**config.mk**
```make
export PLATFORM = asap7
export DESIGN_NAME = exp_sequencer
export DESIGN_NICKNAME = d
export VERILOG_FILES = /design/src/rtl/exp_sequencer.sv
export SDC_FILE = /design/constraint.sdc
export NUM_CORES = 1
export LEC_CHECK = 0
export BUFFER_PORTS_ARGS = -buffer_cell BUFx4_ASAP7_75t_R
export CORE_ASPECT_RATIO = 1.25
export CORE_MARGIN = 2
export CORE_UTILIZATION = 62
export CORNER = TC
export DETAILED_ROUTE_END_ITERATION = 6
export GPL_TIMING_DRIVEN = 0
export PLACE_DENSITY = 0.95
export SLEW_MARGIN = 15
export SYNTH_ARGS = -nofsm -noshare
export SYNTH_HDL_FRONTEND = slang
export SYNTH_SLANG_ARGS = --single-unit
```
**constraint.sdc**
```tcl
# times in ps, capacitances in fF
create_clock -name clk -period 620 [get_ports clk]
set_clock_uncertainty 15 [all_clocks]
set_input_delay 31 -clock clk [delete_from_list [all_inputs] [get_ports clk]]
set_output_delay 31 -clock clk [all_outputs]
set_load 1 [all_outputs]
```
**src/rtl/exp_sequencer.sv**
```systemverilog
// exp_sequencer: feeds IEEE-754 single operands from a small FIFO to an
// exponentiation unit one at a time and returns each result on a
// valid/ready stream, carrying the vector's last flag alongside.
//
// Ports:
//   clk, rst                    clock, synchronous active-high reset
//   in_valid/in_ready/in_data/in_last     operand input stream
//   exp_start/exp_operand       start pulse and operand to the unit
//   exp_result/exp_valid/exp_busy         result and status from the unit
//   out_valid/out_ready/out_data/out_last result output stream
//   fifo_count                  occupied FIFO entries
//   vec_count                   results delivered in the current vector
//   timeout_err                 sticky flag, set when the unit never answers
module exp_sequencer #(
  parameter int unsigned DATA_W     = 32,
  parameter int unsigned FIFO_DEPTH = 4,
  parameter int unsigned TIMEOUT    = 2048
) (
  input  logic                            clk,
  input  logic                            rst,
  input  logic                            in_valid,
  output logic                            in_ready,
  input  logic [DATA_W-1:0]               in_data,
  input  logic                            in_last,
  output logic                            exp_start,
  output logic [DATA_W-1:0]               exp_operand,
  input  logic [DATA_W-1:0]               exp_result,
  input  logic                            exp_valid,
  input  logic                            exp_busy,
  output logic                            out_valid,
  input  logic                            out_ready,
  output logic [DATA_W-1:0]               out_data,
  output logic                            out_last,
  output logic [$clog2(FIFO_DEPTH):0]     fifo_count,
  output logic [15:0]                     vec_count,
  output logic                            timeout_err
);

  localparam int unsigned PTR_W = $clog2(FIFO_DEPTH);
  localparam int unsigned CNT_W = PTR_W + 1;
  localparam int unsigned TO_W  = $clog2(TIMEOUT + 1);
  localparam logic [DATA_W-1:0] QNAN = DATA_W'(32'h7FC0_0000);

  typedef enum logic [1:0] {StIdle, StIssue, StWait, StHold} state_e;

  state_e                state;
  logic [DATA_W:0]       mem [FIFO_DEPTH];
  logic [PTR_W-1:0]      wr_ptr;
  logic [PTR_W-1:0]      rd_ptr;
  logic [TO_W-1:0]       to_cnt;
  logic                  pend_last;
  logic                  push;
  logic                  pop;

  // in_ready comes from the registered count only: a full FIFO refuses
  // data even in a cycle where an entry is being popped.
  assign in_ready = (fifo_count != CNT_W'(FIFO_DEPTH));
  assign push     = in_valid & in_ready;
  assign pop      = (state == StIdle) && (fifo_count != '0) && !exp_busy;

  // Storage needs no reset; validity is tracked by the pointers and count.
  always_ff @(posedge clk) begin
    if (push) begin
      mem[wr_ptr] <= {in_last, in_data};
    end
  end

  // Pointers wrap naturally because the depth is a power of two.
  always_ff @(posedge clk) begin
    if (rst) begin
      wr_ptr     <= '0;
      rd_ptr     <= '0;
      fifo_count <= '0;
    end else begin
      if (push) wr_ptr <= wr_ptr + 1'b1;
      if (pop)  rd_ptr <= rd_ptr + 1'b1;
      case ({push, pop})
        2'b10:   fifo_count <= fifo_count + 1'b1;
        2'b01:   fifo_count <= fifo_count - 1'b1;
        default: fifo_count <= fifo_count;
      endcase
    end
  end

  always_ff @(posedge clk) begin
    if (rst) begin
      state       <= StIdle;
      exp_start   <= 1'b0;
      exp_operand <= '0;
      pend_last   <= 1'b0;
      out_valid   <= 1'b0;
      out_data    <= '0;
      out_last    <= 1'b0;
      vec_count   <= '0;
      timeout_err <= 1'b0;
      to_cnt      <= '0;
    end else begin
      exp_start <= 1'b0;
      case (state)
        StIdle: begin
          if (pop) begin
            {pend_last, exp_operand} <= mem[rd_ptr];
            exp_start                <= 1'b1;
            state                    <= StIssue;
          end
        end
        StIssue: begin
          to_cnt <= '0;
          state  <= StWait;
        end
        StWait: begin
          if (exp_valid) begin
            out_data  <= exp_result;
            out_last  <= pend_last;
            out_valid <= 1'b1;
            state     <= StHold;
          end else if (to_cnt == TO_W'(TIMEOUT - 1)) begin
            // Unit never answered: emit a quiet NaN so the stream keeps moving.
            out_data    <= QNAN;
            out_last    <= pend_last;
            out_valid   <= 1'b1;
            timeout_err <= 1'b1;
            state       <= StHold;
          end else begin
            to_cnt <= to_cnt + 1'b1;
          end
        end
        StHold: begin
          if (out_ready) begin
            out_valid <= 1'b0;
            state     <= StIdle;
            if (out_last) begin
              vec_count <= '0;
            end else if (vec_count != 16'hFFFF) begin
              vec_count <= vec_count + 1'b1;
            end
          end
        end
        default: state <= StIdle;
      endcase
    end
  end

endmodule

```
# Word-level counts from Yosys, hierarchy flattened
# Memories as Yosys holds them, arrays and structs flattened. A register that Yosys moved wholly into a read port is not among the register bits.
# Index checks and enable logic that the tools add are counted.
# totals
ram_bits	132
mem_count	1
in_bits	71
output_inout_bits	88
regBits	73
word_cells	74
# classes
n_addsub	6
n_bitwise	3
n_reduce_logical	18
eq_ne	13
muxes	22
# memory_table
name	words	word_bits	read_ports	rd_ports_with_merged_regs	write_ports	line	text
mem	4	33	1	1	1	47	logic [DATA_W:0] mem [FIFO_DEPTH];
# ops
cell	n
$mux W32	2
$mux W16	2
$mux W12	2
$pmux W12 S2	1
$add A16 B1 Y16 const B	1
$ne A16 B16 Y1 const B	1
$reduce_and A3 Y1	5
$add A12 B1 Y12 const B	1
$eq A12 B11 Y1 const B	1
$reduce_bool A2 Y1	5
$mux W1	8
$mux W2	4
$ne A2 B2 Y1 const B	4
$pmux W2 S4	1
$eq A2 B2 Y1 const B	3
$ne A3 B3 Y1 const B	2
$pmux W3 S2	1
$add A2 B1 Y2 const B	2
$eq A2 B1 Y1 const B	2
$reduce_and A2 Y1	2
$add A3 B1 Y3 const B	1
$reduce_bool A3 Y1	1
$sub A3 B1 Y3 const B	1
$logic_and A1 B1 Y1	2
6 further kinds	7

# Depth between registers and ports, before layout
# Gate-level depths: netlist of the first run.
# logic_depth
ltp_word	5
depth_mapped	8

# Worst setup path before layout of the first run
# OpenSTA, ideal clock, no wires.
# synth_timing
path_type	register to register
from	register vec_count[0]
to	register vec_count[4]
path_slack_ps	306.1
arrival_ps	277.4
setup_time_ps	21.6
path_stages_with_launch	9
cell_sequence	DFFHQNx1 > BUFx6f > OR4x2 > OR3x1 > BUFx6f > OA31x2 > OR2x6 > BUFx12f > AOI22x1
# synth_via
elab_chain_cells	3
# synth_lines
item	line	text
from (decl)	35	output logic [15:0] vec_count,
from (signal assigned)	135	vec_count <= vec_count + 1'b1;
$add A16 B1 Y16 / $ne A16 B16 Y1 (equally long branches)	135, 134	
$mux W16 / $reduce_bool A2 Y1 (equally long branches)	-	
$mux W16 / $reduce_and A3 Y1 (equally long branches)	-	
# Several ways; a longest one is shown, not always the timed one. The select of a mux whose other input is x is not followed.
# A chain may end at the register's enable or synchronous reset.

# Final worst setup path of the first run
# layout_timing
from	register to_cnt[0]
to	register out_data[17]
# layout_via
elab_chain_cells	3
# layout_lines
item	line	text
from (decl)	50	logic [TO_W-1:0] to_cnt;
from (signal assigned)	125	to_cnt <= to_cnt + 1'b1;
$eq A12 B11 Y1	117	end else if (to_cnt == TO_W'(TIMEOUT - 1)) begin
$reduce_bool A2 Y1 (no line)	-	
$reduce_and A2 Y1 (no line)	-	
to (signal assigned)	113	out_data <= exp_result;
to (decl)	32	output logic [DATA_W-1:0] out_data,
# No other way between the ends.

==> impl_metrics.py, run 1 <==
metrics = {
    "power_and_ir_drop": {
        "power_leakage_uw": 0.183,
        "power.total_uw": 1810,
        "vdd_drop_max_mv": 4.58,
        "pwr_density_cell_nw_per_um2": 9180,
    },
    "timing": {
        "post-route-period-util_pct": 58.0,
        "finalHoldWorstSlack_ps": 3.76,
        "hold_viol_final": 0,
        "timing.setup.tns_ps": 0,
        "layout_min_cycle_time_ps": 359,
        "timing.fmax_mhz": 2780,
        "drv_slew": 0,
        "worst_pin_slew_ps": 69.4,
        "rsz0062_at_grt": "no",
        "final-setup-viol-count": 0,
        "slew_headroom_pct": 78.3,
    },
    "synthesis": {
        "synthArstFlopShare_pct": 0,
        "synth_common_cells": "DFFHQNx1 (238), INVx1 (182), AO21x1 (153), NOR2x1 (143), OA211x2 (96)",
        "synth_top_area_share_pct": 46.2,
        "synth_area_per_cell_um2": 0.127,
        "yosysWarnings": 1,
        "synth_most_common_cell": "DFFHQNx1",
        "syn_area_um2": 150,
        "ys_seq_area_share_pct": 46.2,
        "synth_top_cell_by_area": "DFFHQNx1",
        "synth_flop_cell": "DFFHQNx1",
        "synth_area_leaders": "DFFHQNx1 (46%), AO21x1 (8.9%), NOR2x1 (8.3%)",
        "synth_nets": 1257,
        "synthCells": 1186,
        "yosysUniqueCellTypes": 33,
        "yosys_register_bits": 238,
    },
    "finish": {
        "post-route-util_pct": 83.8,
        "drive_gt1_share_pct": 43.0,
        "syn_to_final_growth_pct": 31.2,
        "design_area_um2": 197,
        "register_area_um2": 69.4,
        "diodes": 0,
        "finalNetCount": 1725,
        "fillerInstances": 814,
        "multi_input_area_um2": 66.2,
    },
    "global_route": {
        "grt_use_m2_pct": 26.0,
        "top_usage_layer": "M3",
        "grtUsagem3_pct": 27.7,
        "grt_pass1_vias": 12100,
        "grt_usage_pct": 12.5,
        "grtUsagem4_pct": 2.92,
        "grt_pass1_wl_um": 6310,
        "grt_remaining_overflow": 0,
        "grt_max_degree": 13,
    },
    "clock_network": {
        "cts_sinks": 238,
        "clkSlewWorstSetupHoldPaths_ps": 17,
        "cts_setup_buffers": 0,
        "numCtsBuffers": 27,
        "cts_tree": "built",
        "clk_latency_ps": 99,
        "htreeDepth": 1,
        "max-clock-path-buffers": 3,
        "cts-root-buf": "BUFx4",
    },
    "route": {
        "dr_wl_m4_um": 518,
        "drt_iter0_markers": 354,
        "m2Wirelength_um": 1320,
        "route.m3.wl_um": 2150,
        "ant_nets": 0,
        "num_vias": 13100,
        "drc": 0,
        "wl_per_cell_um": 2.32,
        "routed_wl_um": 4170,
        "vias_per_cell": 7.27,
        "firstDrtPassIters": 4,
    },
    "floorplan": {
        "io_pins": 159,
        "rows": 63,
        "start_util_pct": 63.9,
        "fp.dieW_um": 17.9,
        "core_um2": 235,
        "dieArea_um2": 384,
        "die_h_um": 21.4,
    },
    "setup_path": {
        "arrival_ps": 434,
        "path_max_fanout": 10,
        "r2r_start": "to_cnt[0]",
        "crit_required_ps": 695,
        "end_kind": "register",
        "startpoint": "to_cnt[0]",
        "timing.critical_path.to": "out_data[17]",
        "rrSetupSlack_ps": 261,
        "worstSetupPathType": "reg2reg",
        "worstRegToRegCells": 7,
        "startpoint_type": "register",
        "rr_endpoint": "out_data[17]",
    },
    "placed_design": {
        "place_congestion": 0.579,
        "port-buffer-count": 157,
        "dpl.hpwl_um": 2450,
        "dpl_cell_area_um2": 170,
    },
    "status": {
        "status": "completed",
    },
    "flow_run": {
        "maxCapViolCount": 0,
    },
    "min_path": {
        "hold_depth": 5,
        "hp-class": "in2reg",
    },
}
==> repair_timing <==
action	4_1_cts	5_1_grt
hold buffers	268	14
resized for setup	0	0
hold endpoints to repair	195	27
endpoints found under the setup margin	0	0
==> layout make-up <==
type | count | area share [%]
tap | 126 | 1.86
clock buffer | 45 | 3.31
inverter | 186 | 4.16
multi-input combinational | 678 | 33.6
timing repair buffer | 439 | 18.6
sequential | 238 | 35.2
buffer | 84 | 3.30
clock inverter | 1 | 0.0518
==> registers in the layout, indices dropped and copies added (netlist names) <==
register,cells
mem,132
exp_operand,32
out_data,32
vec_count,16
to_cnt,12
fifo_count,3
rd_ptr,2
state,2
wr_ptr,2
exp_start,1
out_last,1
out_valid,1
pend_last,1
timeout_err,1
==> report_power, final <==
group,total (uW),internal [uW],switching (uW)
logic,645,358,286
registers,813,712,101
clock network,353,192,161
==> metal layers <==
layer / vias up / part of all wire, %
M1: 4878 / -
M3: 1142 / 52
M6: 2 / 0.048
M7: - / 0.096
M2: 6851 / 32
M5: 6 / 4.2
M4: 181 / 12
==> worst min path at each step <==
stage	startpoint	end	slack (ps)
floorplan	exp_result[0]	out_data[0]	23
global placement	timeout_err	timeout_err	38
detailed placement	timeout_err	timeout_err	39
CTS	in_data[14]	mem[2][14]	0.1
global route	in_data[26]	mem[2][26]	0.3
finish	in_data[1]	mem[2][1]	4
==> kinds of logic after synthesis <==
logic type | count (synthesis) | share of synthesized area, %
and+or+nand+nor | 346 | 20.7
AOI/OAI and AO/OA | 328 | 22.9
buffers and inverters | 270 | 9.78
DFF | 238 | 46.2
xor gates and xnor gates | 4 | 0.427
==> layout by cell type (no fill, tap or decap), types with 2 or more instances in the layout <==
cell type  Yosys  routed
INVx2          4       4
AND3x1        12      12
NOR3x1         3       3
OR2x2          6       6
NAND2x1       74      74
DFFHQNx1     238     238
AOI21x1        8       8
OR4x2          2       2
BUFx6f         2       2
AO221x1       10      10
BUFx2         78     366
AOI221x1       2       2
OR5x1          4       4
BUFx4          0     160
AO32x1        28      28
AO21x1       153     153
OA21x2        11      11
NOR2x1       143     143
BUFx10         0       2
OA211x2       96      96
BUFx3          3       3
AOI22x1       10      10
INVx1        182     182
XNOR2x2        4       4
OAI21x1        8       8
BUFx4f         0      10
BUFx8          0      24
OR4x1         13      13
AND4x1         2       2
AND2x2        22      22
OR3x1         62      62
==> metrics by stage <==
stage	setup slack [ps]	cells
after floorplan	306	1186
after global placement	289	1469
after detailed placement	288	1469
after CTS	274	1783
after global routing	254	1797
final	261	1797
==> critical path, cell delays in order, from the launching register on <==
cell	delay, ps
DFFHQNx1	65
OR4x1	43
BUFx3	27
OR4x1	56
AO21x2	43
BUFx2	37
AO32x1	39
BUFx2	20
No activity file was read; power rests on OpenSTA's default activity.
==> run 2: changes to the inputs <==
--- a/config.mk
+++ b/config.mk
@@ -8,11 +8,11 @@
 export BUFFER_PORTS_ARGS = -buffer_cell BUFx4_ASAP7_75t_R
 export CORE_ASPECT_RATIO = 1.25
 export CORE_MARGIN = 2
-export CORE_UTILIZATION = 62
+export CORE_UTILIZATION = 58
 export CORNER = TC
 export DETAILED_ROUTE_END_ITERATION = 6
 export GPL_TIMING_DRIVEN = 0
-export PLACE_DENSITY = 0.95
+export PLACE_DENSITY = 0.91
 export SLEW_MARGIN = 15
 export SYNTH_ARGS = -nofsm -noshare
 export SYNTH_HDL_FRONTEND = slang
==> constraint.sdc (replaced) <==
# times in ps, capacitances in fF
create_clock -name clk -period 365 [get_ports clk]
set_clock_uncertainty 15 [all_clocks]
set_input_delay 18.25 -clock clk [delete_from_list [all_inputs] [get_ports clk]]
set_output_delay 18.25 -clock clk [all_outputs]
set_load 1 [all_outputs]
==> run 2 against run 1 <==
Net effect: maximum frequency up 0.25%; via count up 1.0%; routed wire length up 1.1%; final cell count up 3.0%; critical path depth up 1; design area up 2.0%; global-route usage down 0.79 points; setup slack worse by 250 ps; first-iteration DRC count down 29%; die area up 5.5%; critical path type unchanged; largest cell class unchanged.
==> impl_metrics.py, run 2 (synthesis gave the netlist of run 1 again) <==
metrics = {
    "status": {
        "status": "completed",
    },
    "floorplan": {
        "io_pins": 159,
        "core_um2": 255,
        "fp.dieW_um": 18.4,
        "rows": 66,
        "start_util_pct": 58.9,
        "dieArea_um2": 405,
        "die_h_um": 22.0,
    },
    "setup_path": {
        "startpoint_type": "register",
        "worstSetupPathType": "reg2reg",
        "worstRegToRegCells": 8,
        "rrSetupSlack_ps": 7,
        "end_kind": "register",
        "r2r_start": "to_cnt[1]",
        "crit_required_ps": 437,
        "arrival_ps": 431,
        "rr_endpoint": "out_data[28]",
        "path_max_fanout": 10,
    },
    "timing": {
        "hold_viol_final": 0,
        "finalHoldWorstSlack_ps": 2.88,
        "worst_pin_slew_ps": 72.6,
        "worst_slack_ps": 6.58,
        "timing.fmax_mhz": 2790,
        "drv_slew": 0,
        "layout_min_cycle_time_ps": 358,
        "post-route-period-util_pct": 98.2,
        "slew_headroom_pct": 77.3,
        "timing.setup.tns_ps": 0,
        "final-setup-viol-count": 0,
    },
    "clock_network": {
        "clkSlewWorstSetupHoldPaths_ps": 17,
        "numCtsBuffers": 27,
        "max-clock-path-buffers": 3,
        "clk_latency_ps": 98,
        "htreeDepth": 1,
        "cts-root-buf": "BUFx4",
        "cts_tree": "built",
        "cts_sinks": 238,
    },
    "route": {
        "routed_wl_um": 4220,
        "drt_iter0_markers": 250,
        "drc": 0,
        "firstDrtPassIters": 4,
        "num_vias": 13200,
        "vias_per_cell": 7.13,
        "ant_nets": 0,
        "wl_per_cell_um": 2.28,
    },
    "power_and_ir_drop": {
        "power.total_uw": 3080,
        "pwr_density_cell_nw_per_um2": 15300,
        "vdd_drop_max_mv": 5.01,
        "power_leakage_uw": 0.187,
    },
    "finish": {
        "syn_to_final_growth_pct": 33.8,
        "regMostFlops": "mem",
        "fillerInstances": 963,
        "reg_top3": "mem x132, exp_operand x32, out_data x32",
        "final_cell_mix": "BUFx2 (416), DFFHQNx1 (238), INVx1 (182)",
        "drive_gt1_share_pct": 44.6,
        "layout_commonest_cell": "BUFx2",
        "finalNetCount": 1775,
        "diodes": 0,
        "largest_reg_flops": 132,
    },
    "placed_design": {
        "preCtsSetupSlack_ps": 33.4,
        "place_congestion": 0.584,
        "port-buffer-count": 157,
        "dpl.hpwl_um": 2430,
    },
    "min_path": {
        "hold_end": "wr_ptr[1]",
        "hold_path.startpoint": "in_valid",
        "hp-class": "in2reg",
        "hold_depth": 6,
    },
    "global_route": {
        "grt_pass1_vias": 12200,
        "grt_pass1_wl_um": 6280,
        "grt_usage_pct": 11.7,
        "grt_max_degree": 13,
        "grt_remaining_overflow": 0,
    },
    "flow_run": {
        "maxCapViolCount": 0,
    },
}
run 2: worst max-delay path, cell delays in order (launching register included):
cell and delay, ps:
DFFHQNx1 66, OR4x1 43, BUFx3 27, OR4x1 54, AO21x2 43, BUFx3 33
AO221x1 35, BUFx2 21, INVx2 7
run 2: where the power goes:
group	switching, uW	total [uW]	internal, uW
Sequential	170	1380	1210
Clock	272	600	328
Combinational	484	1100	618
Total	927	3080	2160
run 2: cell type report:
cell class / instances / area [um^2] / area share, %
Buffer: 84 / 6.50 / 3.23
Clock buffer: 43 / 6.42 / 3.19
Clock inverter: 1 / 0.350 / 0.174
Inverter: 186 / 8.19 / 4.07
Multi-Input combinational cell: 678 / 66.2 / 32.9
Sequential cell: 238 / 69.4 / 34.5
Tap cell: 132 / 3.85 / 1.91
Timing Repair Buffer: 489 / 40.2 / 20.0
run 2: worst max path at each step:
| stage | start | endpoint | slack, ps | depth (start not counted) |
|---|---|---|---|---|
| 2_1_floorplan | vec_count[0] | vec_count[4] | 51 | 8 |
| 3_3_place_gp | to_cnt[0] | out_last | 33 | 7 |
| 3_5_place_dp | to_cnt[0] | out_last | 33 | 7 |
| 4_1_cts | to_cnt[0] | out_data[27] | 14 | 8 |
| 5_1_grt | to_cnt[1] | out_data[28] | -0.4 | 8 |
| 6_report | to_cnt[1] | out_data[28] | 7 | 8 |
run 2: layer usage:
layer	GRT usage, %	wire length, um
M4	3.06	567
M7	0	0
M2	23.9	1310
M3	26.8	2230
M6	0	0
M5	2.36	120
run 2: per-stage QoR:
step | instance area, um^2 | utilization [%] | std cells
3_3_place_gp | 170 | 66.7 | 1475
5_1_grt | 201 | 78.9 | 1851
2_1_floorplan | 150 | - | 1186
3_5_place_dp | 170 | 66.7 | 1475
6_report | 201 | 78.9 | 1851
4_1_cts | 199 | 78.1 | 1824
run 2: timing repair:
| item | in CTS | in global routing |
|---|---|---|
| setup buffers | 0 | 1 |
| setup endpoints to repair | 0 | 1 |
| hold endpoints to repair | 201 | 15 |
| hold buffers | 305 | 26 |
| resized for setup | 0 | 0 |
==> run 3: changes to the inputs <==
--- a/config.mk
+++ b/config.mk
@@ -6,9 +6,10 @@
 export NUM_CORES = 1
 export LEC_CHECK = 0
 export BUFFER_PORTS_ARGS = -buffer_cell BUFx4_ASAP7_75t_R
+export CELL_PAD_IN_SITES_DETAIL_PLACEMENT = 1
+export CELL_PAD_IN_SITES_GLOBAL_PLACEMENT = 1
 export CORE_ASPECT_RATIO = 1.25
-export CORE_MARGIN = 2
-export CORE_UTILIZATION = 58
+export CORE_UTILIZATION = 46
 export CORNER = TC
 export DETAILED_ROUTE_END_ITERATION = 6
 export GPL_TIMING_DRIVEN = 0
==> run 3 against run 2 <==
Net effect: the run now ends with negative setup slack unresolved; register-to-register slack got worse by 11 ps; non-clock buffer count increased by 21; final cell count increased by 2.3%; sequential cell count unchanged; setup slack got worse by 11 ps; clock-buffer cell count increased by 4; die area decreased by 0.29%; combinational power about the same; first-iteration DRC count decreased by 1.6%; worst hold slack improved by 2.2 ps; critical path type unchanged; largest cell class unchanged; largest power group unchanged.
==> impl_metrics.py, run 3 (synthesis gave the netlist of run 1 again) <==
metrics = {
    "status": {
        "status": "complete, but fails checks",
        "violations": "negative setup slack",
    },
    "timing": {
        "drv_slew": 0,
        "timing.fmax_mhz": 2710,
        "layout_min_cycle_time_ps": 370,
        "worst_slack_ps": -4.60,
        "finalHoldWorstSlack_ps": 5.09,
        "rsz0062_at_grt": "yes",
        "timing.setup.tns_ps": -8.92,
        "final-setup-viol-count": 2,
        "slew_headroom_pct": 76.9,
        "worst_pin_slew_ps": 74.0,
        "post-route-period-util_pct": 101,
        "hold_viol_final": 0,
    },
    "setup_path": {
        "end_kind": "register",
        "crit_chain": "OR4x1 -> BUFx3 -> OR4x1 -> AO21x2 -> BUFx3 -> AO221x1 -> BUFx2 -> INVx2",
        "startpoint": "to_cnt[0]",
        "max_stage_delay_ps": 68,
        "crit_required_ps": 442,
        "cp_slowest_cell": "DFFHQNx1",
        "worstSetupPathType": "reg2reg",
        "startpoint_type": "register",
        "r2r_start": "to_cnt[0]",
        "path_max_fanout": 10,
        "arrival_ps": 447,
    },
    "global_route": {
        "grt_pass1_vias": 13100,
        "grt_use_m2_pct": 27.8,
        "grtUsagem3_pct": 33.7,
        "grt_pass1_wl_um": 7150,
        "top_usage_layer": "M3",
        "grt_remaining_overflow": 0,
        "grt_max_degree": 14,
        "grtUsagem4_pct": 2.62,
        "grt_usage_pct": 14.0,
    },
    "finish": {
        "drive_gt1_share_pct": 45.4,
        "finalNetCount": 1797,
        "final_cell_mix": "BUFx2 (439), DFFHQNx1 (238), INVx1 (182)",
        "register_area_um2": 69.4,
        "syn_to_final_growth_pct": 35.2,
        "diodes": 0,
        "post-route-util_pct": 63.2,
        "fillerInstances": 2464,
        "layout_commonest_cell": "BUFx2",
        "design_area_um2": 203,
        "multi_input_area_um2": 66.2,
        "regMostFlops": "mem",
        "reg_top3": "mem x132, exp_operand x32, out_data x32",
        "largest_reg_flops": 132,
    },
    "placed_design": {
        "dpl.hpwl_um": 2600,
        "dpl_cell_area_um2": 171,
        "port-buffer-count": 157,
        "place_congestion": 0.549,
    },
    "flow_run": {
        "maxCapViolCount": 0,
    },
    "clock_network": {
        "cts_sinks": 238,
        "cts_tree": "built",
        "cts_setup_buffers": 0,
        "max-clock-path-buffers": 3,
        "clk_latency_ps": 104,
        "cts-root-buf": "BUFx4",
        "htreeDepth": 1,
        "clkSlewWorstSetupHoldPaths_ps": 17,
        "numCtsBuffers": 28,
    },
    "floorplan": {
        "core_um2": 322,
        "io_pins": 159,
        "fp.dieW_um": 18.2,
        "start_util_pct": 46.7,
        "dieArea_um2": 403,
        "rows": 74,
        "die_h_um": 22.2,
    },
    "route": {
        "wl_per_cell_um": 2.64,
        "routed_wl_um": 5000,
        "ant_nets": 0,
        "firstDrtPassIters": 4,
        "vias_per_cell": 7.10,
        "drt_iter0_markers": 246,
        "drc": 0,
        "num_vias": 13400,
    },
    "power_and_ir_drop": {
        "power_leakage_uw": 0.187,
        "vdd_drop_max_mv": 5.60,
        "pwr_density_cell_nw_per_um2": 15400,
        "power.total_uw": 3120,
    },
    "min_path": {
        "hp-class": "in2reg",
        "hold_path.startpoint": "in_data[21]",
    },
}
==> run 3: routing by layer <==
layer  part of all wire (%)  routed length [um]
M3                       56                2780
M5                      3.3                 166
M4                      9.5                 476
M7                        0                   0
M6                        0                   0
M2                       31                1570
==> run 3: worst paths after layout <==
kind              slack, ps           end  depth (start not counted)
setup / recovery         -5  out_data[27]                          8
setup reg to reg         -5  out_data[27]                          8
hold / removal            5    mem[3][21]                          6
hold reg to reg          41  vec_count[3]                          1
==> run 3: metrics by stage <==
| stage | setup WS [ps] | cells |
|---|---|---|
| 2_1_floorplan | 51.1 | 1186 |
| 3_3_place_gp | 28.9 | 1491 |
| 3_5_place_dp | 25.2 | 1491 |
| 4_1_cts | 9.45 | 1850 |
| 5_1_grt | -7.17 | 1893 |
| 6_report | -4.60 | 1893 |
==> run 3: area by class of cell <==
cell class	instances	share of cell area (%)
repair buffers	510	20.6
well taps	148	2.12
flip-flops and latches	238	34.2
inverters	186	4.03
clock inverters	2	0.0861
multi-input cells	678	32.6
plain buffers	84	3.21
clock buffers	47	3.25
==> run 3: critical path: cells and delay by family, from the launching register on <==
| family | cells | cell delay, ps |
|---|---|---|
| AND/OR/NAND/NOR | 2 | 99 |
| buffers and inverters | 4 | 93 |
| AO/OA/AOI/OAI | 2 | 80 |
| flip-flops | 1 | 68 |
==> run 3: power breakdown <==
group	leakage [uW]	switching, uW	internal [uW]	total [uW]
combinational	0.125	503	617	1120
clock	0.00871	286	330	616
sequential	0.0537	177	1210	1390
==> run 3: repair_timing <==
action / 4_1_cts / 5_1_grt
gates resized for setup: 0 / 2
hold buffers: 310 / 43
endpoints found under the hold margin: 201 / 25
endpoints found under the setup margin: 0 / 5
